The PDK used here is ASAP7 with modified .lib files: the timing, capacitance and power values were changed, while the .lef, .gds and wire RC files are unchanged. All results below are for the modified .lib, and differ from what the original PDK gives.

[src/rtl/dvv_hw_pkg.sv]
// Shared constants and types for the dvv hardware socket path.
package dvv_hw_pkg;

  localparam int unsigned DVV_DW    = 32;
  localparam int unsigned DVV_DEPTH = 8;

  typedef logic [DVV_DW-1:0] dvv_word_t;

  typedef struct packed {
    logic ovf;
    logic udf;
  } dvv_fifo_err_t;

endpackage

[src/rtl/dvv_sock_fifo_mem.sv]
// DEPTH x DW register array: one synchronous write port, one asynchronous read port.
module dvv_sock_fifo_mem #(
  parameter int unsigned DW    = 32,
  parameter int unsigned DEPTH = 8,
  parameter int unsigned AW    = $clog2(DEPTH)
) (
  input  logic          clk,
  input  logic          we,
  input  logic [AW-1:0] waddr,
  input  logic [DW-1:0] wdata,
  input  logic [AW-1:0] raddr,
  output logic [DW-1:0] rdata
);

  logic [DW-1:0] mem_q [DEPTH];

  // Storage is intentionally not reset; validity is tracked by the pointers.
  always_ff @(posedge clk) begin
    if (we) begin
      mem_q[waddr] <= wdata;
    end
  end

  assign rdata = mem_q[raddr];

endmodule

[src/rtl/dvv_sock_fifo.sv]
// FWFT transaction buffer between the dvv socket producer and the DUT pin driver.
// Optional statistics outputs are enabled by defining DVV_SOCK_FIFO_STAT_EN.
module dvv_sock_fifo
  import dvv_hw_pkg::*;
#(
  parameter int unsigned DW    = DVV_DW,
  parameter int unsigned DEPTH = DVV_DEPTH,
  parameter int unsigned AW    = $clog2(DEPTH)
) (
  input  logic          clk,
  input  logic          rst,
  input  logic          flush,
  input  logic [DW-1:0] wr_data,
  input  logic          wr_valid,
  output logic          wr_ready,
  output logic [DW-1:0] rd_data,
  output logic          rd_valid,
  input  logic          rd_ready,
  output logic [AW:0]   count,
  output logic          ovf_err,
  output logic          udf_err
`ifdef DVV_SOCK_FIFO_STAT_EN
  ,
  output logic [31:0]   stat_push,
  output logic [31:0]   stat_pop,
  output logic [AW:0]   stat_max
`endif
);

  localparam logic [AW:0] PTR_ONE = (AW+1)'(1);

  logic [AW:0]   wr_ptr_q, wr_ptr_d;
  logic [AW:0]   rd_ptr_q, rd_ptr_d;
  dvv_fifo_err_t err_q, err_d;
  logic          full, empty, push, pop;

`ifdef DVV_SOCK_FIFO_STAT_EN
  logic [31:0]   stat_push_q, stat_push_d;
  logic [31:0]   stat_pop_q, stat_pop_d;
  logic [AW:0]   stat_max_q, stat_max_d;
`endif

  assign full  = (wr_ptr_q[AW] != rd_ptr_q[AW]) &&
                 (wr_ptr_q[AW-1:0] == rd_ptr_q[AW-1:0]);
  assign empty = (wr_ptr_q == rd_ptr_q);
  assign push  = wr_valid & ~full;
  assign pop   = rd_ready & ~empty;

  assign wr_ready = ~full;
  assign rd_valid = ~empty;
  assign count    = wr_ptr_q - rd_ptr_q;
  assign ovf_err  = err_q.ovf;
  assign udf_err  = err_q.udf;

  always_comb begin
    wr_ptr_d = wr_ptr_q;
    rd_ptr_d = rd_ptr_q;
    err_d    = err_q;
`ifdef DVV_SOCK_FIFO_STAT_EN
    stat_push_d = stat_push_q;
    stat_pop_d  = stat_pop_q;
    stat_max_d  = (count > stat_max_q) ? count : stat_max_q;
`endif
    if (flush) begin
      wr_ptr_d = '0;
      rd_ptr_d = '0;
      err_d    = '0;
`ifdef DVV_SOCK_FIFO_STAT_EN
      stat_push_d = '0;
      stat_pop_d  = '0;
      stat_max_d  = '0;
`endif
    end else begin
      if (push) wr_ptr_d = wr_ptr_q + PTR_ONE;
      if (pop)  rd_ptr_d = rd_ptr_q + PTR_ONE;
      err_d.ovf = err_q.ovf | (wr_valid & full);
      err_d.udf = err_q.udf | (rd_ready & empty);
`ifdef DVV_SOCK_FIFO_STAT_EN
      if (push) stat_push_d = stat_push_q + 32'd1;
      if (pop)  stat_pop_d  = stat_pop_q + 32'd1;
`endif
    end
  end

  always_ff @(posedge clk or posedge rst) begin
    if (rst) begin
      wr_ptr_q <= '0;
      rd_ptr_q <= '0;
      err_q    <= '0;
`ifdef DVV_SOCK_FIFO_STAT_EN
      stat_push_q <= '0;
      stat_pop_q  <= '0;
      stat_max_q  <= '0;
`endif
    end else begin
      wr_ptr_q <= wr_ptr_d;
      rd_ptr_q <= rd_ptr_d;
      err_q    <= err_d;
`ifdef DVV_SOCK_FIFO_STAT_EN
      stat_push_q <= stat_push_d;
      stat_pop_q  <= stat_pop_d;
      stat_max_q  <= stat_max_d;
`endif
    end
  end

`ifdef DVV_SOCK_FIFO_STAT_EN
  assign stat_push = stat_push_q;
  assign stat_pop  = stat_pop_q;
  assign stat_max  = stat_max_q;
`endif

  dvv_sock_fifo_mem #(
    .DW    (DW),
    .DEPTH (DEPTH),
    .AW    (AW)
  ) u_mem (
    .clk   (clk),
    .we    (push & ~flush),
    .waddr (wr_ptr_q[AW-1:0]),
    .wdata (wr_data),
    .raddr (rd_ptr_q[AW-1:0]),
    .rdata (rd_data)
  );

endmodule
[config.mk]
export PLATFORM = asap7
export DESIGN_NAME = dvv_sock_fifo
export DESIGN_NICKNAME = d
export VERILOG_FILES = /design/src/rtl/dvv_hw_pkg.sv /design/src/rtl/dvv_sock_fifo_mem.sv /design/src/rtl/dvv_sock_fifo.sv
export SDC_FILE = /design/constraint.sdc
export NUM_CORES = 1
export LEC_CHECK = 0
export BC_NLDM_LIB_FILES = /design/modified/asap7sc7p5t_AO_RVT_FF_nldm_211120.lib /design/modified/asap7sc7p5t_INVBUF_RVT_FF_nldm_220122.lib /design/modified/asap7sc7p5t_OA_RVT_FF_nldm_211120.lib /design/modified/asap7sc7p5t_SIMPLE_RVT_FF_nldm_211120.lib /design/modified/asap7sc7p5t_SEQ_RVT_FF_nldm_220123.lib
export BUFFER_PORTS_ARGS = -buffer_cell BUFx2_ASAP7_75t_R
export CORE_MARGIN = 0.75
export CORE_UTILIZATION = 50
export CORNER = BC
export CTS_CLUSTER_SIZE = 20
export DETAILED_ROUTE_END_ITERATION = 8
export PLACE_DENSITY_LB_ADDON = 0.1
export SYNTH_ARGS = -nofsm -noshare
export SYNTH_HDL_FRONTEND = slang
export SYNTH_SLANG_ARGS = --single-unit
[constraint.sdc]
# times in ps, capacitances in fF
create_clock -name clk -period 210 [get_ports clk]
set_clock_uncertainty 15 [all_clocks]
set_input_delay 0 -clock clk [delete_from_list [all_inputs] [get_ports clk]]
set_output_delay 0 -clock clk [all_outputs]
set_load 5 [all_outputs]
[asap7_excerpts/config.mk]
# Some lines of asap7/config.mk
# A value set with ?= is a default, which the design's own settings replace.
export DONT_USE_CELLS          = *x1p*_ASAP7* *xp*_ASAP7*
export DONT_USE_CELLS          += SDF* ICG*
export PLACE_DENSITY ?= 0.60
export MIN_ROUTING_LAYER       ?= M2
export MIN_CLK_ROUTING_LAYER   ?= M4
export MAX_ROUTING_LAYER       ?= M7
[asap7_excerpts/tech.lef]
# Some lines of asap7/lef/asap7_tech_1x_201209.lef
LAYER M2
  TYPE ROUTING ;
  DIRECTION HORIZONTAL ;
  WIDTH 0.018 ;
  PITCH 0.045 0.036 ;
END M2
LAYER M3
  TYPE ROUTING ;
  DIRECTION VERTICAL ;
  PITCH 0.036 ;
  WIDTH 0.018 ;
END M3
LAYER M4
  TYPE ROUTING ;
  DIRECTION HORIZONTAL ;
  PITCH 0.048 ;
  WIDTH 0.024 ;
END M4
LAYER M5
  TYPE ROUTING ;
  DIRECTION VERTICAL ;
  PITCH 0.048 ;
  WIDTH 0.024 ;
END M5
LAYER M6
  TYPE ROUTING ;
  DIRECTION HORIZONTAL ;
  PITCH 0.064 ;
  WIDTH 0.032 ;
END M6
LAYER M7
  TYPE ROUTING ;
  DIRECTION VERTICAL ;
  PITCH 0.064 ;
  WIDTH 0.032 ;
  TYPE ROUTING ;
  DIRECTION VERTICAL ;
END M7
# Some lines of asap7/lef/asap7sc7p5t_28_R_1x_220121a.lef
SITE asap7sc7p5t
  CLASS CORE ;
  SIZE 0.054 BY 0.270 ;
END asap7sc7p5t
[asap7_excerpts/setRC.tcl]
# Some lines of asap7/setRC.tcl
# kohm/um and fF/um, for estimates until the routed wires are extracted.
set_layer_rc -layer M2 -resistance 4.62311E-02 -capacitance 1.84542E-01
set_layer_rc -layer M3 -resistance 3.63251E-02 -capacitance 1.53955E-01
set_layer_rc -layer M4 -resistance 2.03083E-02 -capacitance 1.89434E-01
set_layer_rc -layer M5 -resistance 1.93005E-02 -capacitance 1.71593E-01
set_layer_rc -layer M6 -resistance 1.18619E-02 -capacitance 1.76146E-01
set_layer_rc -layer M7 -resistance 1.25311E-02 -capacitance 1.47030E-01
set_wire_rc -signal -resistance 3.23151E-02 -capacitance 1.73323E-01
set_wire_rc -clock -resistance 5.13971E-02 -capacitance 1.44549E-01
[asap7_excerpts/modified/cells.lib]
/* modified .lib (not the original values) */
/* Excerpt of the modified library that the flow read. It holds, for a selection of cell families,
   the type with the most total area after synthesis of run 1. It also covers part of the worst
   setup path after layout of run 1. Some of that path's arcs have their delay table, with only the
   index points near the path's slews and loads. Where several tables fit an arc's edges, the
   slowest sets its delay; tables that set no delay on this path are left out. The other tables are
   samples, cut to their first index points. Units and nominal conditions, the same in each file,
   are given once. Other cells, attributes and tables are omitted. */
/* /design/modified/asap7sc7p5t_AO_RVT_FF_nldm_211120.lib (modified) */
library (asap7sc7p5t_AO_RVT_FF_nldm_211120) {
  delay_model : table_lookup;
  capacitive_load_unit (1,ff);
  leakage_power_unit : "1pW";
  time_unit : "1ps";
  voltage_unit : "1V";
  input_threshold_pct_fall : 50;
  input_threshold_pct_rise : 50;
  nom_voltage : 0.77;
  output_threshold_pct_fall : 50;
  output_threshold_pct_rise : 50;
  slew_lower_threshold_pct_fall : 10;
  slew_lower_threshold_pct_rise : 10;
  slew_upper_threshold_pct_fall : 90;
  slew_upper_threshold_pct_rise : 90;
  lu_table_template (delay_template_7x7_x1) {
    variable_1 : input_net_transition;
    variable_2 : total_output_net_capacitance;
  }
  power_lut_template (power_template_7x7_x1) {
    variable_1 : input_transition_time;
    variable_2 : total_output_net_capacitance;
  }
  cell (AO21x1_ASAP7_75t_R) {
    area : 0.08748;
    leakage_power () {
      value : 77.0942;
    }
    pin (Y) {
      direction : output;
      function : "(A1 * A2) + (B)";
      timing () {
        related_pin : "B";
        timing_sense : positive_unate;
        timing_type : combinational;
        when : "(!A1 * A2)";
        cell_fall (delay_template_7x7_x1) {
          index_1 ("5, 10, 20");
          index_2 ("0.72, 1.44, 2.88");
          values ( \
            "13.4873, 15.452, 18.8652", \
            "14.4906, 16.4569, 19.8599", \
            "16.3704, 18.3561, 21.7797" \
          );
        }
      }
      internal_power () {
        related_pin : "B";
        when : "(!A1 * !A2)";
        rise_power (power_template_7x7_x1) {
          index_1 ("5, 10, 20");
          index_2 ("0.72, 1.44");
          values ( \
            "0.0710009, 0.0743411", \
            "0.0675917, 0.0703403", \
            "0.0655956, 0.0680871" \
          );
        }
      }
    }
    pin (A1) {
      direction : input;
      capacitance : 0.582808;
    }
    pin (A2) {
      direction : input;
      capacitance : 0.596123;
    }
    pin (B) {
      direction : input;
      capacitance : 0.596395;
    }
  }
}
/* /design/modified/asap7sc7p5t_INVBUF_RVT_FF_nldm_220122.lib (modified) */
library (asap7sc7p5t_INVBUF_RVT_FF_nldm_211120) {
  lu_table_template (delay_template_7x7_x1) {
    variable_1 : input_net_transition;
    variable_2 : total_output_net_capacitance;
  }
  cell (BUFx2_ASAP7_75t_R) {
    area : 0.0729;
    leakage_power () {
      value : 66.1037;
    }
    pin (Y) {
      direction : output;
      function : "A";
    }
    pin (A) {
      direction : input;
      capacitance : 0.54819;
    }
  }
  cell (BUFx3_ASAP7_75t_R) {
    area : 0.08748;
    pin (Y) {
      direction : output;
      function : "A";
      timing () {
        related_pin : "A";
        timing_sense : positive_unate;
        timing_type : combinational;
        cell_rise (delay_template_7x7_x1) {
          index_1 ("5, 10");
          index_2 ("2.88, 5.76");
          values ( \
            "8.75866, 10.6712", \
            "9.75322, 11.6585" \
          );
        }
      }
    }
    pin (A) {
      direction : input;
      capacitance : 0.658837;
    }
  }
  cell (INVx1_ASAP7_75t_R) {
    area : 0.04374;
    leakage_power () {
      value : 52.1859;
    }
    pin (Y) {
      direction : output;
      function : "!A";
      timing () {
        related_pin : "A";
        timing_sense : negative_unate;
        timing_type : combinational;
        cell_rise (delay_template_7x7_x1) {
          index_1 ("5, 10, 20");
          index_2 ("0.72, 1.44, 2.88");
          values ( \
            "4.06697, 5.61338, 8.64149", \
            "5.22433, 6.9302, 9.94468", \
            "6.86221, 9.12813, 12.6987" \
          );
        }
      }
    }
    pin (A) {
      direction : input;
      capacitance : 0.64953;
    }
  }
}
/* /design/modified/asap7sc7p5t_OA_RVT_FF_nldm_211120.lib (modified) */
library (asap7sc7p5t_OA_RVT_FF_nldm_211120) {
  lu_table_template (delay_template_7x7_x1) {
    variable_1 : input_net_transition;
    variable_2 : total_output_net_capacitance;
  }
  cell (OA211x2_ASAP7_75t_R) {
    area : 0.11664;
    pin (Y) {
      direction : output;
      function : "(A1 * B * C) + (A2 * B * C)";
      timing () {
        related_pin : "B";
        timing_sense : positive_unate;
        timing_type : combinational;
        when : "(A1 * A2 * C)";
        cell_fall (delay_template_7x7_x1) {
          index_1 ("5, 10, 20");
          index_2 ("1.44, 2.88, 5.76");
          values ( \
            "16.8768, 18.7769, 21.7951", \
            "17.922, 19.8199, 22.845", \
            "19.9863, 21.8869, 24.9132" \
          );
        }
      }
    }
    pin (A1) {
      direction : input;
      capacitance : 0.508696;
    }
    pin (A2) {
      direction : input;
      capacitance : 0.536194;
    }
    pin (B) {
      direction : input;
      capacitance : 0.410796;
    }
    pin (C) {
      direction : input;
      capacitance : 0.420425;
    }
  }
  cell (OA21x2_ASAP7_75t_R) {
    area : 0.10206;
    leakage_power () {
      value : 119.577;
    }
    pin (Y) {
      direction : output;
      function : "(A1 * B) + (A2 * B)";
      timing () {
        related_pin : "A2";
        timing_sense : positive_unate;
        timing_type : combinational;
        cell_fall (delay_template_7x7_x1) {
          index_1 ("5, 10");
          index_2 ("1.44, 2.88, 5.76");
          values ( \
            "11.1479, 12.788, 15.5096", \
            "12.07, 13.6765, 16.3956" \
          );
        }
      }
    }
    pin (A1) {
      direction : input;
      capacitance : 0.581256;
    }
    pin (A2) {
      direction : input;
      capacitance : 0.609581;
    }
    pin (B) {
      direction : input;
      capacitance : 0.598142;
    }
  }
}
/* /design/modified/asap7sc7p5t_SIMPLE_RVT_FF_nldm_211120.lib (modified) */
library (asap7sc7p5t_SIMPLE_RVT_FF_nldm_250407) {
  lu_table_template (delay_template_7x7) {
    variable_1 : input_net_transition;
    variable_2 : total_output_net_capacitance;
  }
  power_lut_template (power_template_7x7) {
    variable_1 : input_transition_time;
    variable_2 : total_output_net_capacitance;
  }
  cell (AND3x1_ASAP7_75t_R) {
    area : 0.08748;
    cell_leakage_power : 72.2202;
    leakage_power () {
      value : 72.2202;
    }
    pin (Y) {
      direction : output;
      function : "(A * B * C)";
      timing () {
        related_pin : "A";
        timing_sense : positive_unate;
        timing_type : combinational;
        cell_rise (delay_template_7x7) {
          index_1 ("5, 10");
          index_2 ("0.72, 1.44");
          values ( \
            "11.8655, 13.7939", \
            "12.8114, 14.7291" \
          );
        }
      }
      internal_power () {
        related_pin : "C";
        rise_power (power_template_7x7) {
          index_1 ("5, 10");
          index_2 ("0.72, 1.44, 2.88");
          values ( \
            "0.217275, 0.223175, 0.230296", \
            "0.210868, 0.216705, 0.223847" \
          );
        }
      }
    }
    pin (A) {
      direction : input;
      capacitance : 0.54879;
    }
    pin (B) {
      direction : input;
      capacitance : 0.514455;
    }
    pin (C) {
      direction : input;
      capacitance : 0.54215;
    }
  }
  cell (FAx1_ASAP7_75t_R) {
    area : 0.20412;
    cell_leakage_power : 132.341;
    leakage_power () {
      value : 132.341;
    }
    pin (CON) {
      direction : output;
      function : "(!A * !B) + (!A * !CI) + (!B * !CI)";
      timing () {
        related_pin : "A";
        timing_sense : negative_unate;
        timing_type : combinational;
        cell_rise (delay_template_7x7) {
          index_1 ("5, 10");
          index_2 ("0.72, 1.44, 2.88");
          values ( \
            "9.41089, 11.9434, 16.9528", \
            "10.3183, 12.8593, 17.8836" \
          );
        }
      }
    }
    pin (SN) {
      direction : output;
      function : "(A * B * !CI) + (A * !B * CI) + (!A * B * CI) + (!A * !B * !CI)";
    }
    pin (A) {
      direction : input;
      capacitance : 1.4303;
    }
    pin (B) {
      direction : input;
      capacitance : 1.56939;
    }
    pin (CI) {
      direction : input;
      capacitance : 1.1559;
    }
  }
  cell (NAND2x1_ASAP7_75t_R) {
    area : 0.08748;
    cell_leakage_power : 81.7855;
    leakage_power () {
      value : 81.7855;
    }
    pin (Y) {
      direction : output;
      function : "(!A) + (!B)";
      timing () {
        related_pin : "A";
        timing_sense : negative_unate;
        timing_type : combinational;
        cell_fall (delay_template_7x7) {
          index_1 ("10, 20, 40");
          index_2 ("0.72, 1.44");
          values ( \
            "5.87405, 7.37278", \
            "6.86821, 8.59702", \
            "8.04979, 10.2522" \
          );
        }
      }
    }
    pin (A) {
      direction : input;
      capacitance : 0.766076;
    }
    pin (B) {
      direction : input;
      capacitance : 0.76719;
    }
  }
  cell (NOR2x1_ASAP7_75t_R) {
    area : 0.08748;
    cell_leakage_power : 60.5522;
    leakage_power () {
      value : 60.5522;
    }
    pin (Y) {
      direction : output;
      function : "(!A * !B)";
      timing () {
        related_pin : "A";
        timing_sense : negative_unate;
        timing_type : combinational;
        cell_rise (delay_template_7x7) {
          index_1 ("5, 10, 20");
          index_2 ("0.72, 1.44");
          values ( \
            "7.55087, 9.65316", \
            "8.90717, 11.0766", \
            "10.6545, 13.241" \
          );
        }
      }
    }
    pin (A) {
      direction : input;
      capacitance : 0.936918;
    }
    pin (B) {
      direction : input;
      capacitance : 0.949603;
    }
  }
  cell (OR3x1_ASAP7_75t_R) {
    area : 0.08748;
    cell_leakage_power : 56.0612;
    leakage_power () {
      value : 56.0612;
    }
    pin (Y) {
      direction : output;
      function : "(A) + (B) + (C)";
      timing () {
        related_pin : "A";
        timing_sense : positive_unate;
        timing_type : combinational;
        cell_rise (delay_template_7x7) {
          index_1 ("5, 10");
          index_2 ("0.72, 1.44");
          values ( \
            "6.29088, 7.60164", \
            "7.17709, 8.4895" \
          );
        }
      }
    }
    pin (A) {
      direction : input;
      capacitance : 0.45105;
    }
    pin (B) {
      direction : input;
      capacitance : 0.423099;
    }
    pin (C) {
      direction : input;
      capacitance : 0.445925;
    }
  }
  cell (TIEHIx1_ASAP7_75t_R) {
    area : 0.04374;
    cell_leakage_power : 0.717822;
    leakage_power () {
      value : 0.717822;
    }
    pin (H) {
      direction : output;
      function : "1";
    }
  }
  cell (XNOR2x2_ASAP7_75t_R) {
    area : 0.16038;
    cell_leakage_power : 145.103;
    leakage_power () {
      value : 145.103;
    }
    pin (Y) {
      direction : output;
      function : "(A * B) + (!A * !B)";
      timing () {
        related_pin : "A";
        timing_sense : non_unate;
        timing_type : combinational;
        cell_rise (delay_template_7x7) {
          index_1 ("5, 10");
          index_2 ("1.44, 2.88");
          values ( \
            "12.8559, 14.2617", \
            "13.5722, 14.9814" \
          );
        }
      }
    }
    pin (A) {
      direction : input;
      capacitance : 0.844147;
    }
    pin (B) {
      direction : input;
      capacitance : 0.791185;
    }
  }
}
/* /design/modified/asap7sc7p5t_SEQ_RVT_FF_nldm_220123.lib (modified) */
library (asap7sc7p5t_SEQ_RVT_FF_nldm_220123) {
  lu_table_template (delay_template_7x7) {
    variable_1 : input_net_transition;
    variable_2 : total_output_net_capacitance;
  }
  power_lut_template (passive_power_template_7x1) {
    variable_1 : input_transition_time;
  }
  cell (DFFASRHQNx1_ASAP7_75t_R) {
    area : 0.37908;
    pin (QN) {
      direction : output;
      function : "IQN";
      timing () {
        related_pin : "CLK";
        timing_sense : non_unate;
        timing_type : rising_edge;
        cell_rise (delay_template_7x7) {
          index_1 ("5, 10");
          index_2 ("0.72, 1.44, 2.88");
          values ( \
            "38.4217, 42.0948, 48.1576", \
            "39.9974, 43.681, 49.7467" \
          );
        }
      }
    }
    pin (CLK) {
      direction : input;
      capacitance : 0.402522;
    }
    pin (D) {
      direction : input;
      capacitance : 0.498743;
    }
    pin (RESETN) {
      direction : input;
      capacitance : 0.642327;
    }
    pin (SETN) {
      direction : input;
      capacitance : 0.931568;
    }
    ff (IQN,IQNN) {
      clear : "!SETN";
      clocked_on : "CLK";
      next_state : "!D";
      preset : "!RESETN";
    }
  }
  cell (DFFHQNx1_ASAP7_75t_R) {
    area : 0.2916;
    leakage_power () {
      value : 114.53;
    }
    pin (QN) {
      direction : output;
      function : "IQN";
    }
    pin (CLK) {
      direction : input;
      capacitance : 0.417608;
      internal_power () {
        when : "(!D * !QN)";
        fall_power (passive_power_template_7x1) {
          index_1 ("5, 10, 20");
          values ( \
            "0.671543, 0.666122, 0.661298" \
          );
        }
      }
    }
    pin (D) {
      direction : input;
      capacitance : 0.49708;
    }
    ff (IQN,IQNN) {
      clocked_on : "CLK";
      next_state : "!D";
    }
  }
}
# results with the modified .lib
-- Word-level counts from Yosys, hierarchy flattened
Memory sizes are Yosys's and may differ from the RTL's.
Index checks and enable logic that the tools add are counted.
W data, S select, Z words.
- flip-flop bits (word level): 10
- RAM bits: 256
- output and inout port bits: 40
- memories kept: 1
- memories (memory ; words ; width ; rd ports ; clocked after Yosys merged registers in ; write ports ; line ; RTL):
    u_mem.mem_q ; 8 ; 32 ; 1 ; 0 ; 1 ; dvv_sock_fifo_mem.sv:15 ; logic [DW-1:0] mem_q [DEPTH];
- add/sub/neg operators: 3
- equality and inequality tests: 3
- mux-type cells: 7
- bitwise operators: 10
- reductions and logical operators: 3
- operator list (kind ; number):
    $mux W4 ; 4
    $add A4 B1 Y4 const B ; 2
    $and A1 B1 Y1 ; 5
    $eq A4 B4 Y1 ; 1
    $reduce_bool A2 Y1 ; 2
    $sub A4 B4 Y4 ; 1
    $eq A3 B3 Y1 ; 1
    $not A1 Y1 ; 3
    $mux W1 ; 2
    $mux W2 ; 1
    $or A1 B1 Y1 ; 2
    $logic_and A1 B1 Y1 ; 1
    $ne A1 B1 Y1 ; 1

-- Logic depth before layout (Yosys ltp)
Gate-level depths: netlist of run 1.
- word-level depth: 7
- gate-level depth with buffers: 8
- depth with buffers taken out: 5

-- Cells and area by module
Synthesis of run 1 repeated with hierarchy kept, for this count alone.
- cells, all modules: 1405
- area total of the unflattened synthesis: 180.617 µm²
- by module, submodules not included (module ; times used ; cells each ; area an instance (µm²)):
    dvv_sock_fifo_mem ; 1 ; 1330 ; 170.557
    dvv_sock_fifo ; 1 ; 75 ; 10.060

-- Least setup slack after synthesis of run 1
No wires, ideal clock.
- path kind: register -> register
- from: register wr_ptr_q[1]
- to: register wr_ptr_q[0]
- data arrival time: 152.4 ps
- required time: 179.8 ps
- slack: 27.4 ps
- stages on the path, launching flop included: 8
- path buffers: 2
- path through: DFFASRHQNx1 XNOR2x2 AND4x2 INVx4 BUFx12f BUFx6f NAND2x1 AND3x1
- longest elaborated chain between the ends: 5
- RTL lines (what ; line ; RTL):
    from (decl) ; dvv_sock_fifo.sv:32 ; logic [AW:0] wr_ptr_q, wr_ptr_d;
    from (signal assigned) ; dvv_sock_fifo.sv:96 ; wr_ptr_q <= wr_ptr_d;
    $eq A3 B3 Y1 ; dvv_sock_fifo.sv:44 ; (wr_ptr_q[AW-1:0] == rd_ptr_q[AW-1:0]);
    $logic_and A1 B1 Y1 ; dvv_sock_fifo.sv:43 ; assign full = (wr_ptr_q[AW] != rd_ptr_q[AW]) &&
    $not A1 Y1 ; n/a ;
    net wr_ready ; dvv_sock_fifo.sv:15 ; output logic wr_ready,
    $and A1 B1 Y1 ; dvv_sock_fifo.sv:46 ; assign push = wr_valid & ~full;
    $reduce_bool A2 Y1 (no line) ; n/a ;
The timed path passes the listed nets, and every way through them passes these cells.
A chain may end at the register's enable or synchronous reset.

-- Worst setup path in the final report of run 1
- from: register rd_ptr_q[0]
- to: output rd_data[22]
- longest elaborated chain between the ends: 1
- RTL lines (what ; line ; RTL):
    from (decl) ; dvv_sock_fifo.sv:33 ; logic [AW:0] rd_ptr_q, rd_ptr_d;
    from (signal assigned) ; dvv_sock_fifo.sv:97 ; rd_ptr_q <= rd_ptr_d;
    $mem_v2 Z8 W32 ; n/a ;
    to (decl) ; dvv_sock_fifo.sv:16 ; output logic [DW-1:0] rd_data,
No other way between the ends.

-- Cells and area after synthesis of run 1, for the excerpt's cell types
- instances and area (library cell ; number ; area (µm²)):
    DFFHQNx1 ; 256 ; 74.650
    AO21x1 ; 215 ; 18.808
    AND3x1 ; 166 ; 14.522
    OA21x2 ; 130 ; 13.268
    INVx1 ; 271 ; 11.854
    OR3x1 ; 131 ; 11.460
    OA211x2 ; 97 ; 11.314
    NAND2x1 ; 97 ; 8.486
    BUFx2 ; 112 ; 8.165
    DFFASRHQNx1 ; 10 ; 3.791
    NOR2x1 ; 36 ; 3.149
    XNOR2x2 ; 3 ; 0.481
    FAx1 ; 2 ; 0.408
    BUFx3 ; 1 ; 0.087
    TIEHIx1 ; 1 ; 0.044
    other types (16) ; 64 ; 7.946
    all cells ; 1592 ; 188.432

-- Slew, load and delay along the final worst setup path of run 1
Extracted parasitics: loads include the wires, and delays are computed at the effective capacitance, not at the whole load.
- path kind: register -> output
- clock arrival at the launching flip-flop: 48.4 ps
- arcs (library cell ; timing arc ; transitions ; wire delay to the input (ps) ; input slew (ps) ; fanout ; load capacitance (fF) ; arc delay (ps) ; arrival at the output (ps)):
    DFFASRHQNx1 ; CLK -> QN ; rise -> rise ; 0.0 ; 7.0 ; 2 ; 1.99 ; 45.0 ; 93.4
    BUFx10 ; A -> Y ; rise -> rise ; 0.1 ; 22.9 ; 4 ; 7.57 ; 13.3 ; 106.8
    BUFx3 ; A -> Y ; rise -> rise ; 2.1 ; 9.5 ; 1 ; 3.56 ; 9.7 ; 118.6
    BUFx12f ; A -> Y ; rise -> rise ; 1.0 ; 7.9 ; 23 ; 24.20 ; 8.4 ; 128.0
    NAND2x1 ; A -> Y ; rise -> fall ; 10.6 ; 34.5 ; 1 ; 0.48 ; 7.0 ; 145.6
    OA211x2 ; B -> Y ; fall -> fall ; 0.0 ; 7.5 ; 1 ; 0.64 ; 16.3 ; 162.0
    AO21x1 ; B -> Y ; fall -> fall ; 0.0 ; 6.0 ; 1 ; 0.65 ; 13.5 ; 175.5
    OA21x2 ; A2 -> Y ; fall -> fall ; 0.0 ; 6.4 ; 1 ; 0.91 ; 10.8 ; 186.4
    BUFx3 ; A -> Y ; fall -> fall ; 0.1 ; 4.8 ; 1 ; 5.13 ; 10.2 ; 196.6
- data arrival time: 197.1 ps
- required time: 195.0 ps
- slack: -2.1 ps

# results with the modified .lib
==> out/results.tsv, run 1 <==
stage	metric	value	unit
placed_design	place.gp.congestion	0.550	
grt	track_usage	13.5	%
worst_setup_path	max_stage_delay	45	ps
worst_setup_path	crit_path_start_kind	register	
cells_and_area	diodes	0	
sta	hold_violations	0	
routing	dr.pass1.iters	4	
sta	fin_ws	-2.14	ps
logic_synthesis	synth_cell_types	31	
run	maxCapViolCount	0	
cells_and_area	syn2layout_area_growth	25.9	%
clocking	cts_sinks	266	
die	die-area	437	µm²
grt	first_global_vias	14000	
routing	wire_per_inst	2.41	µm
worst_setup_path	cp_top_family	flip-flops	
worst_setup_path	path_class	reg2out	
sta	period_needed	212	ps
routing	num_vias	16000	
clocking	clk_latency	48	ps
clocking	path_clk_slew	9	ps
cells_and_area	layoutNonFillerInstCount	2154	
placed_design	placed_cells	1742	
clocking	htreeDepth	1	
worst_setup_path	critPathSlowestCell	DFFASRHQNx1	
die	die_y	20.9	µm
worst_setup_path	crit_chain	BUFx10 -> BUFx3 -> BUFx12f -> NAND2x1 -> OA211x2 -> AO21x1 -> OA21x2 -> BUFx3	
logic_synthesis	netlist_instances	1592	
worst_setup_path	worst-path-stages	8	
sta	finalSetupViolCount	26	
cells_and_area	fill_cells	2053	
cells_and_area	stdcell_area	237	µm²
cells_and_area	multi_input_area	89.0	µm²
placed_design	numPortBuffers	76	
grt	grt_pass1_wl	7500	µm
placed_design	placed_area	193	µm²
worst_setup_path	crit_path_end_kind	primary output	
hold_path	hold_class	in2reg	
pwr	p_per_area	22000	mW/mm²
logic_synthesis	synth_seq_area_share	41.6	%
routing	ant_nets	0	
die	initial_core_util	50.7	%
worst_setup_path	r2r_slack	-1	ps
logic_synthesis	synth-seq-cells	266	
grt	grt-ovfl-total	0	
sta	rsz0062_at_grt	yes	
routing	routed_wl	5180	µm
die	io_pins	77	
grt	grt_max_degree	66	
logic_synthesis	avgSynthCellArea	0.118	µm²
worst_setup_path	crit_arrival	197	ps
routing	drtIter0Drc	309	
routing	drc	0	
clocking	root_buffer	BUFx4	
worst_setup_path	cp_data_required_time	195	ps
sta	timing.final.crit_share	101	%
logic_synthesis	yosys_warnings	1	
clocking	cts_max_path_buffers	3	
clocking	cts_tree	done	
clocking	cts_buffers	30	
worst_setup_path	cp_num_buf_inv	4	
pwr	power_leakage	0.150	µW
die	rows	71	
cells_and_area	drive_gt1_share	41.7	%
sta	worst_pin_slew	68.3	ps
sta	slew_violations	0	
routing	routed_via_density	7.44	
hold_path	hold_depth	9	
outcome	outcome	finished, violations left	
pwr	peakVddDrop	0.00711	V
die	die_w	20.9	µm
placed_design	dp_hpwl	2540	µm
worst_setup_path	cpMostUsedCell	BUFx3	
cells_and_area	layout.nets	2030	
die	core	372	µm²
sta	max_freq	4710	MHz
outcome	violations	negative setup slack	
sta	slew_headroom	78.7	%
logic_synthesis	syn-cell-area	188	µm²
worst_setup_path	cp_max_fo	23	
cells_and_area	ff_latch_area	78.4	µm²
worst_setup_path	reg2regPathDepth	11	
metal layers:
layer,share of wire [%],GRT usage (%),wire (µm),vias up
M7,0,0,0,-
M6,0,0,0,0
M5,1.6,1.64,82,2
M4,12,2.84,621,92
M3,47,27.3,2460,1102
M2,39,33.7,2020,8772
M1,-,-,-,6058
cell type report:
| class | instances | area share (%) |
|---|---|---|
| sequential | 266 | 33.1 |
| inverter | 272 | 5.07 |
| tie | 10 | 0.184 |
| clock buffer | 51 | 3.18 |
| timing repair buffer | 490 | 19.2 |
| multi-input combinational | 921 | 37.5 |
| tap | 142 | 1.75 |
| clock inverter | 2 | 0.0492 |
worst paths after layout:
| kind | from | endpoint |
|---|---|---|
| setup / recovery | rd_ptr_q[0]$_DFFE_PP0P_ | rd_data[22] |
| hold / removal | wr_valid | ovf_err$_DFF_PP0_ |
| setup reg to reg | rd_ptr_q[0]$_DFFE_PP0P_ | u_mem.mem_q[4][5]$_DFFE_PP_ |
| hold reg to reg | u_mem.mem_q[3][22]$_DFFE_PP_ | u_mem.mem_q[3][22]$_DFFE_PP_ |
| max in group asynchronous | rst | wr_ptr_q[3]$_DFFE_PP0P_ |
| min in group asynchronous | rst | ovf_err$_DFF_PP0_ |
power breakdown:
| group | switching (µW) | total [µW] | internal (µW) | leakage [µW] |
|---|---|---|---|---|
| registers | 132 | 2340 | 2210 | 0.0317 |
| clock network | 607 | 1380 | 775 | 0.00491 |
| logic | 758 | 1490 | 729 | 0.113 |
Yosys cell counts:
cell,n,share of area [%]
INVx1,271,6.3
DFFHQNx1,256,40
AO21x1,215,10
AND3x1,166,7.7
OR3x1,131,6.1
OA21x2,130,7.0
BUFx2,112,4.3
NAND2x1,97,4.5
OA211x2,97,6.0
NOR2x1,36,1.7
BUFx6f,17,1.3
AO21x2,16,0.87
DFFASRHQNx1,10,2.0
NAND2x2,5,0.39
AND2x2,4,0.19
AND4x1,3,0.16
AND5x1,3,0.19
OR4x1,3,0.16
OR5x1,3,0.19
XNOR2x2,3,0.26
FAx1,2,0.22
OAI21x1,2,0.12
XNOR2x1,2,0.19
AND4x2,1,0.062
AOI21x1,1,0.062
BUFx12f,1,0.14
BUFx3,1,0.046
BUFx4f,1,0.062
INVx4,1,0.046
TIEHIx1,1,0.023
XOR2x2,1,0.085
timing repair:
action | in CTS | in global routing
hold buffers | 303 | 0
endpoints found under the setup margin | 36 | 45
setup buffers | 16 | 19
hold endpoints to repair | 276 | 0
resized for setup | 67 | 184
pin swaps | 2 | 67
cloned | 9 | 14
worst register-to-register path: cells and delay by family (launching register included):
kind,cells,stage delay (ps)
flops,1,45
xor+xnor,1,10
simple gates,2,45
buf+inv,7,70
compound gates,1,16
per-stage QoR:
step / total power [µW] / setup TNS, ps / hold slack, ps / worst slack (ps) / utilization (%)
after floorplan: 3290 / 0 / -18.4 / 27.4 / -
after global placement: 3510 / 0 / -12.1 / 19.8 / 52.0
after detailed placement: 3510 / 0 / -12.1 / 16.3 / 52.0
after CTS: 5050 / -4.64 / 1.62 / -1.66 / 61.2
after global routing: 5360 / -137 / 0.879 / -6.67 / 63.8
final: 5210 / -18.0 / 2.96 / -2.14 / 63.8
sequential cells by signal, summed over array words and instances (netlist names):
name,count
ovf_err,1
rd_ptr_q,4
u_mem.mem_q,256
udf_err,1
wr_ptr_q,4
placed cells by master (no fill, tap or decap), types with 8 or more instances in the layout:
master and instances:
BUFx4f 18, NAND2x1 94, BUFx3 48, DFFASRHQNx1 10, AO21x2 16, AO21x1 215
INVx1 268, NOR2x2 31, OA21x2 130, BUFx4 11, BUFx6f 47, OA211x2 97
BUFx12f 21, TIEHIx1 10, BUFx8 34, AND3x1 166, OR3x1 131, BUFx2 357
DFFHQNx1 256, NAND2x2 8
cell families (layout without fill, tap and decap cells):
logic type | after synthesis | after routing | share of synthesized area, %
compound gates | 461 | 461 | 24.1
xor+xnor | 6 | 6 | 0.526
fa+ha+maj | 2 | 2 | 0.217
buf+inv | 404 | 815 | 12.2
flops | 266 | 266 | 41.6
other cells | 1 | 10 | 0.0232
simple gates | 452 | 452 | 21.3
Power figures use the tool's default switching activity.
==> run 2, diff against run 1 <==
Clock period 210 ps to 200 ps, I/O delays scaled along.
# results with the modified .lib
==> run 2 against run 1 <==
  * The flow still finishes with violations (negative setup slack)
  * Register-to-register slack worse by 9.6 ps
  * Via count up 2.3%
  * Sequential share of layout area shrank 0.78 points
  * Clock power about the same
  * Core utilization rose by 1.5 points
  * Largest cell class unchanged
  * Largest power group unchanged
==> out/results.tsv, run 2 (synthesis results as in run 1) <==
stage	metric	value	unit
outcome	outcome	finished, violations left	
outcome	violations	negative setup slack	
cells_and_area	layout.cells.most_common_list	BUFx2 (327), INVx1 (268), DFFHQNx1 (256)	
sta	fin_ws	-10.7	ps
routing	drtIter0Drc	306	
clocking	cts_buffers	29	
placed_design	dp_hpwl	2510	µm
clocking	cts_max_path_buffers	3	
cells_and_area	syn2layout_area_growth	29.0	%
grt	grt_pass1_wl	7600	µm
worst_setup_path	endpoint	u_mem.mem_q[4][19]$_DFFE_PP_	
routing	routed_wl	5450	µm
cells_and_area	reg_top3	u_mem.mem_q: 256 flops, rd_ptr_q: 4 flops, wr_ptr_q: 4 flops	
worst_setup_path	cp_data_required_time	226	ps
grt	grt_max_degree	105	
sta	rsz0062_at_grt	yes	
cells_and_area	fill_cells	1974	
clocking	cts_sinks	266	
worst_setup_path	critPathSlowestCell	DFFASRHQNx1	
grt	first_global_vias	14100	
grt	grt-ovfl-total	0	
clocking	path_clk_slew	8	ps
die	die_w	20.9	µm
placed_design	place.gp.congestion	0.535	
pwr	peakVddDrop	0.00727	V
placed_design	numPortBuffers	76	
worst_setup_path	cp_max_fo	41	
clocking	clk_latency	47	ps
sta	hold_violations	0	
worst_setup_path	cpMostUsedCell	BUFx6f	
worst_setup_path	cp_top_family	buffers and inverters	
worst_setup_path	worst-path-stages	11	
worst_setup_path	cp_num_buf_inv	7	
pwr	power_leakage	0.159	µW
cells_and_area	largest_register_ffs	256	
clocking	root_buffer	BUFx4	
worst_setup_path	crit_path_start_kind	register	
routing	num_vias	16400	
worst_setup_path	path_class	reg2reg	
cells_and_area	diodes	0	
placed_design	placed_cells	1743	
worst_setup_path	crit_chain	BUFx3 -> BUFx6f -> BUFx6f -> XNOR2x2 -> AND4x2 -> INVx5 -> BUFx3 -> BUFx6f -> BUFx12f -> AND3x1 -> AO21x1	
sta	slew_headroom	79.6	%
pwr	p_per_area	22500	mW/mm²
worst_setup_path	crit_arrival	236	ps
worst_setup_path	timing.rr.start	rd_ptr_q[1]$_DFFE_PP0P_	
worst_setup_path	rr_endpoint	u_mem.mem_q[4][19]$_DFFE_PP_	
worst_setup_path	reg2regPathDepth	11	
hold_path	hold_class	in2reg	
cells_and_area	final_common_cell	BUFx2	
sta	slew_violations	0	
die	core	372	µm²
clocking	cts_tree	done	
cells_and_area	drive_gt1_share	42.1	%
grt	track_usage	13.7	%
routing	dr.pass1.iters	4	
cells_and_area	layoutNonFillerInstCount	2184	
sta	period_needed	211	ps
routing	wire_per_inst	2.49	µm
die	die-area	437	µm²
die	rows	71	
clocking	htreeDepth	1	
worst_setup_path	crit_start	rd_ptr_q[1]$_DFFE_PP0P_	
die	initial_core_util	50.7	%
cells_and_area	layout.nets	2060	
cells_and_area	regMostFlops	u_mem.mem_q	
pwr	totalPowerFinal	5460	µW
worst_setup_path	r2r_slack	-11	ps
routing	ant_nets	0	
routing	drc	0	
die	die_y	20.9	µm
die	io_pins	77	
sta	timing.final.crit_share	105	%
sta	worst_pin_slew	65.2	ps
sta	max_freq	4750	MHz
sta	finalSetupViolCount	134	
routing	routed_via_density	7.51	
worst_setup_path	max_stage_delay	46	ps
run	maxCapViolCount	0	
sta	tns	-620	ps
worst_setup_path	crit_path_end_kind	register	
==> run 2: final cells by class <==
class,count,area (µm²),area share [%]
tie,10,0.437,0.180
tap,142,4.14,1.70
sequential,266,78.4,32.3
multi-input combinational,921,88.4,36.4
inverter,272,12.1,4.99
clock buffer,40,6.55,2.69
timing repair buffer,521,52.2,21.5
clock inverter,12,0.729,0.300
==> run 2: stage by stage <==
step	cell area (µm²)	hold WS, ps	setup slack (ps)	utilization [%]
6_report	243	2.78	-10.7	65.4
3_3_place_gp	193	-12.2	7.56	52.0
4_1_cts	231	0.0376	-4.90	62.1
3_5_place_dp	193	-12.1	16.0	52.0
2_1_floorplan	189	-18.4	17.4	-
5_1_grt	243	0.236	-15.1	65.4
==> run 2: how the worst min path moves through the flow <==
stage	from	to	slack, ps	cells after the start
global route	wr_data[2]	u_mem.mem_q[4][2]$_DFFE_PP_	0.2	9
global placement	rst	udf_err$_DFF_PP0_	-12	2
CTS	wr_data[2]	u_mem.mem_q[6][2]$_DFFE_PP_	0.04	9
finish	wr_data[2]	u_mem.mem_q[6][2]$_DFFE_PP_	3	9
floorplan	rst	ovf_err$_DFF_PP0_	-18	1
detailed placement	rst	udf_err$_DFF_PP0_	-12	2
==> run 2: per-layer routing <==
metal	global-route usage, %	wire (µm)
M2	33.9	1980
M3	28.3	2680
M4	2.55	710
M5	1.53	78
M6	0	0
M7	0	0
==> run 2: tightest hold or removal path: cells and delay by family <==
| kind | cells | cell delay [ps] |
|---|---|---|
| compound gates | 1 | 10 |
| buf+inv | 7 | 56 |
| simple gates | 1 | 8 |
==> run 2: timing repair <==
| action | in CTS | in global routing |
|---|---|---|
| setup buffers | 25 | 38 |
| resized for setup | 180 | 142 |
| cloned | 16 | 28 |
| hold endpoints to repair | 276 | 0 |
| endpoints found under the setup margin | 36 | 286 |
| hold buffers | 283 | 0 |
| pin swaps | 22 | 136 |
==> run 2: report_power, final <==
part	total [µW]	switching, µW	internal, µW	leakage (µW)
sequential	2450	138	2320	0.0317
combinational	1600	804	794	0.122
clock	1400	664	740	0.00495
total	5460	1610	3850	0.159
==> run 3, diff against run 2 <==
Settings changed: CAP_MARGIN set to 20, CORE_MARGIN 0.75 to not set, SYNTH_HIERARCHICAL set to 1, SYNTH_MINIMUM_KEEP_SIZE set to 0.
# results with the modified .lib
==> run 3 against run 2 <==
  * The flow still finishes with violations (negative setup slack)
  * Worst setup slack worse by 6.4 ps
  * Global-route usage shrank 3.2 points
  * Synthesized area fell by 4.1%
  * Die area grew 0.90%
  * Largest cell class unchanged
  * Highest routed layer unchanged
==> out/results.tsv, run 3 <==
stage	metric	value	unit
outcome	outcome	finished, violations left	
outcome	violations	negative setup slack	
sta	hold_violations	0	
placed_design	dp_hpwl	2210	µm
cells_and_area	multi_input_area	89.2	µm²
worst_setup_path	path_class	reg2out	
placed_design	place_ws	8.37	ps
routing	dr.pass1.iters	4	
grt	grt_pass1_wl	6040	µm
sta	fin_ws	-17.1	ps
logic_synthesis	yosysTopAreaCellShare	41.3	%
die	die-area	441	µm²
sta	worst_pin_slew	58.5	ps
clocking	htreeDepth	1	
clocking	path_clk_slew	8	ps
die	io_pins	77	
pwr	peakVddDrop	0.00630	V
logic_synthesis	synth_seq_area_share	43.4	%
pwr	power_leakage	0.163	µW
placed_design	place.gp.congestion	0.548	
grt	first_global_vias	12200	
cells_and_area	regMostFlops	u_mem/mem_q	
pwr	p_per_area	24400	mW/mm²
die	core	358	µm²
cells_and_area	ff_latch_area	78.4	µm²
logic_synthesis	synthFlopType	DFFHQNx1	
logic_synthesis	synth_cell_types	28	
grt	grt.busiest_layer	M2	
logic_synthesis	synth.most_common_cell	DFFHQNx1	
run	maxCapViolCount	0	
die	die_y	21.0	µm
logic_synthesis	ys_top_cells_by_area	DFFHQNx1 (41%), NOR2x1 (11%), OA211x2 (8.3%), AO21x1 (8.0%), NAND2x1 (8.0%)	
clocking	cts_tree	done	
clocking	clk_latency	48	ps
cells_and_area	final_common_cell	BUFx2	
logic_synthesis	synthSimpleGateAreaFrac	22.5	%
worst_setup_path	crit_chain	BUFx3 -> INVx6 -> BUFx10 -> NAND2x1 -> OA211x2 -> OR4x1 -> BUFx3	
cells_and_area	layout.cells.most_common_list	BUFx2 (347), DFFHQNx1 (256), AO21x1 (165)	
routing	routed_wl	4330	µm
routing	ant_nets	0	
grt	use_m2	25.7	%
sta	rsz0062_at_grt	yes	
worst_setup_path	crit_path_start_kind	register	
placed_design	placed_area	186	µm²
worst_setup_path	max_stage_delay	39	ps
routing	drc	0	
die	rows	70	
cells_and_area	syn2layout_area_growth	32.1	%
logic_synthesis	synth_comb_area_leader	simple AND/OR/NAND/NOR gates	
logic_synthesis	synth-xor-area-share	0.533	%
cells_and_area	layout.nets	1891	
worst_setup_path	cp_max_fo	42	
worst_setup_path	cpMostUsedCell	BUFx3	
routing	num_vias	13700	
grt	grt_use_m4	2.02	%
logic_synthesis	synth-compound-area-share	22.2	%
sta	period_needed	217	ps
logic_synthesis	yosys-top-cells-count	DFFHQNx1 (256), NOR2x1 (230), AO21x1 (165), NAND2x1 (165), INVx1 (143)	
logic_synthesis	netlist_instances	1405	
worst_setup_path	crit_arrival	202	ps
logic_synthesis	avgSynthCellArea	0.129	µm²
hold_path	hold_class	in2reg	
routing	routed_via_density	6.78	
routing	drtIter0Drc	211	
grt	grt-ovfl-total	0	
logic_synthesis	yosys.area.top_type	DFFHQNx1	
cells_and_area	diodes	0	
routing	wire_per_inst	2.15	µm
logic_synthesis	synth-seq-cells	266	
cells_and_area	reg_top3	u_mem/mem_q: 256 flops, rd_ptr_q: 4 flops, wr_ptr_q: 4 flops	
worst_setup_path	cp_data_required_time	185	ps
clocking	cts_max_path_buffers	3	
sta	slew_violations	0	
worst_setup_path	cp_num_buf_inv	4	
grt	track_usage	10.5	%
grt	gr-usage-m3	21.6	%
sta	timing.final.crit_share	109	%
die	initial_core_util	50.4	%
sta	max_freq	4610	MHz
cells_and_area	drive_gt1_share	50.6	%
grt	grt_max_degree	56	
worst_setup_path	cp_top_family	buffers and inverters	
clocking	cts_buffers	30	
logic_synthesis	async_reset_ff_share	3.76	%
placed_design	numPortBuffers	76	
clocking	cts_sinks	266	
sta	slew_headroom	81.7	%
sta	finalSetupViolCount	136	
cells_and_area	largest_register_ffs	256	
worst_setup_path	critPathSlowestCell	DFFASRHQNx1	
logic_synthesis	yosys_warnings	33	
die	die_w	21.0	µm
clocking	root_buffer	BUFx4	
worst_setup_path	crit_path_end_kind	primary output	
cells_and_area	fill_cells	1813	
logic_synthesis	syn-cell-area	181	µm²
logic_synthesis	synthAdderAreaFrac	0.226	%
cells_and_area	stdcell_area	239	µm²
## run 3: cell types whose count changed after synthesis, moves of 34 or more
| cell | change |
|---|---|
| AND3x1 | -156 |
| AO21x1 | -50 |
| AO21x2 | +49 |
| BUFx2 | -59 |
| BUFx3 | +47 |
| INVx1 | -128 |
| NAND2x1 | +68 |
| NOR2x1 | +194 |
| OA21x2 | -95 |
| OR3x1 | -130 |
| OR4x1 | +34 |
## run 3: timing repair
item / in CTS / in global routing
setup buffers: 13 / 54
gates cloned: 6 / 27
hold endpoints to repair: 276 / 0
setup endpoints to repair: 32 / 166
hold buffers: 294 / 0
resized for setup: 70 / 207
pin swaps: 13 / 17
## run 3: cell families after synthesis
kind of cell / Yosys count
flip-flops: 266
buffers and inverters: 277
AO/OA/AOI/OAI: 396
XOR/XNOR: 6
adder cells (fa/ha/maj): 2
AND/OR/NAND/NOR: 457
other: 1
## run 3: power breakdown
group,total [µW],leakage [µW],switching (µW),internal (µW)
Sequential,2780,0.0279,314,2460
Clock,1520,0.00536,645,876
Combinational,1520,0.129,761,757
## run 3: worst min-delay path, stage by stage
cell	delay, ps
BUFx2	7
BUFx2	7
BUFx2	7
BUFx2	7
BUFx2	8
BUFx2	8
BUFx2	7
BUFx2	11
OA21x2	11
## run 3: stage by stage
| step | setup TNS, ps | std cells | util, % | power, µW | hold WS, ps |
|---|---|---|---|---|---|
| floorplan | 0 | 1414 | - | 3870 | -21.5 |
| global placement | 0 | 1566 | 51.8 | 4000 | -12.1 |
| detailed placement | 0 | 1566 | 51.8 | 4000 | -12.2 |
| CTS | -86.5 | 1934 | 61.1 | 5690 | 0.0265 |
| global route | -1159 | 2015 | 66.6 | 5980 | 0.599 |
| finish | -482 | 2015 | 66.6 | 5820 | 1.65 |
## run 3: final timing paths
path,from,cells past startpoint,end,slack (ps)
max,rd_ptr_q[0]$_DFFE_PP0P_,7,rd_data[25],-17
min,wr_data[18],9,u_mem/mem_q[6][18]$_DFFE_PP_,2
max reg2reg,rd_ptr_q[0]$_DFFE_PP0P_,11,u_mem/mem_q[6][13]$_DFFE_PP_,-8
min reg2reg,u_mem/mem_q[6][25]$_DFFE_PP_,2,u_mem/mem_q[6][25]$_DFFE_PP_,25
max in group asynchronous,rst,12,wr_ptr_q[1]$_DFFE_PP0P_,147
min in group asynchronous,rst,12,udf_err$_DFF_PP0_,8
## run 3: layer usage
metal	share of wire [%]	wire length, µm
M7	0	0
M6	0	0
M5	1.8	78
M4	6.9	299
M3	50	2150
M2	41	1800
## run 3: cell type report
cell class,count,area share (%)
Clock buffer,52,3.36
Multi-Input combinational cell,864,37.4
Clock inverter,3,0.0855
Timing Repair Buffer,533,21.6
Inverter,147,2.78
Sequential cell,266,32.9
Tap cell,140,1.71
Tie cell,10,0.183
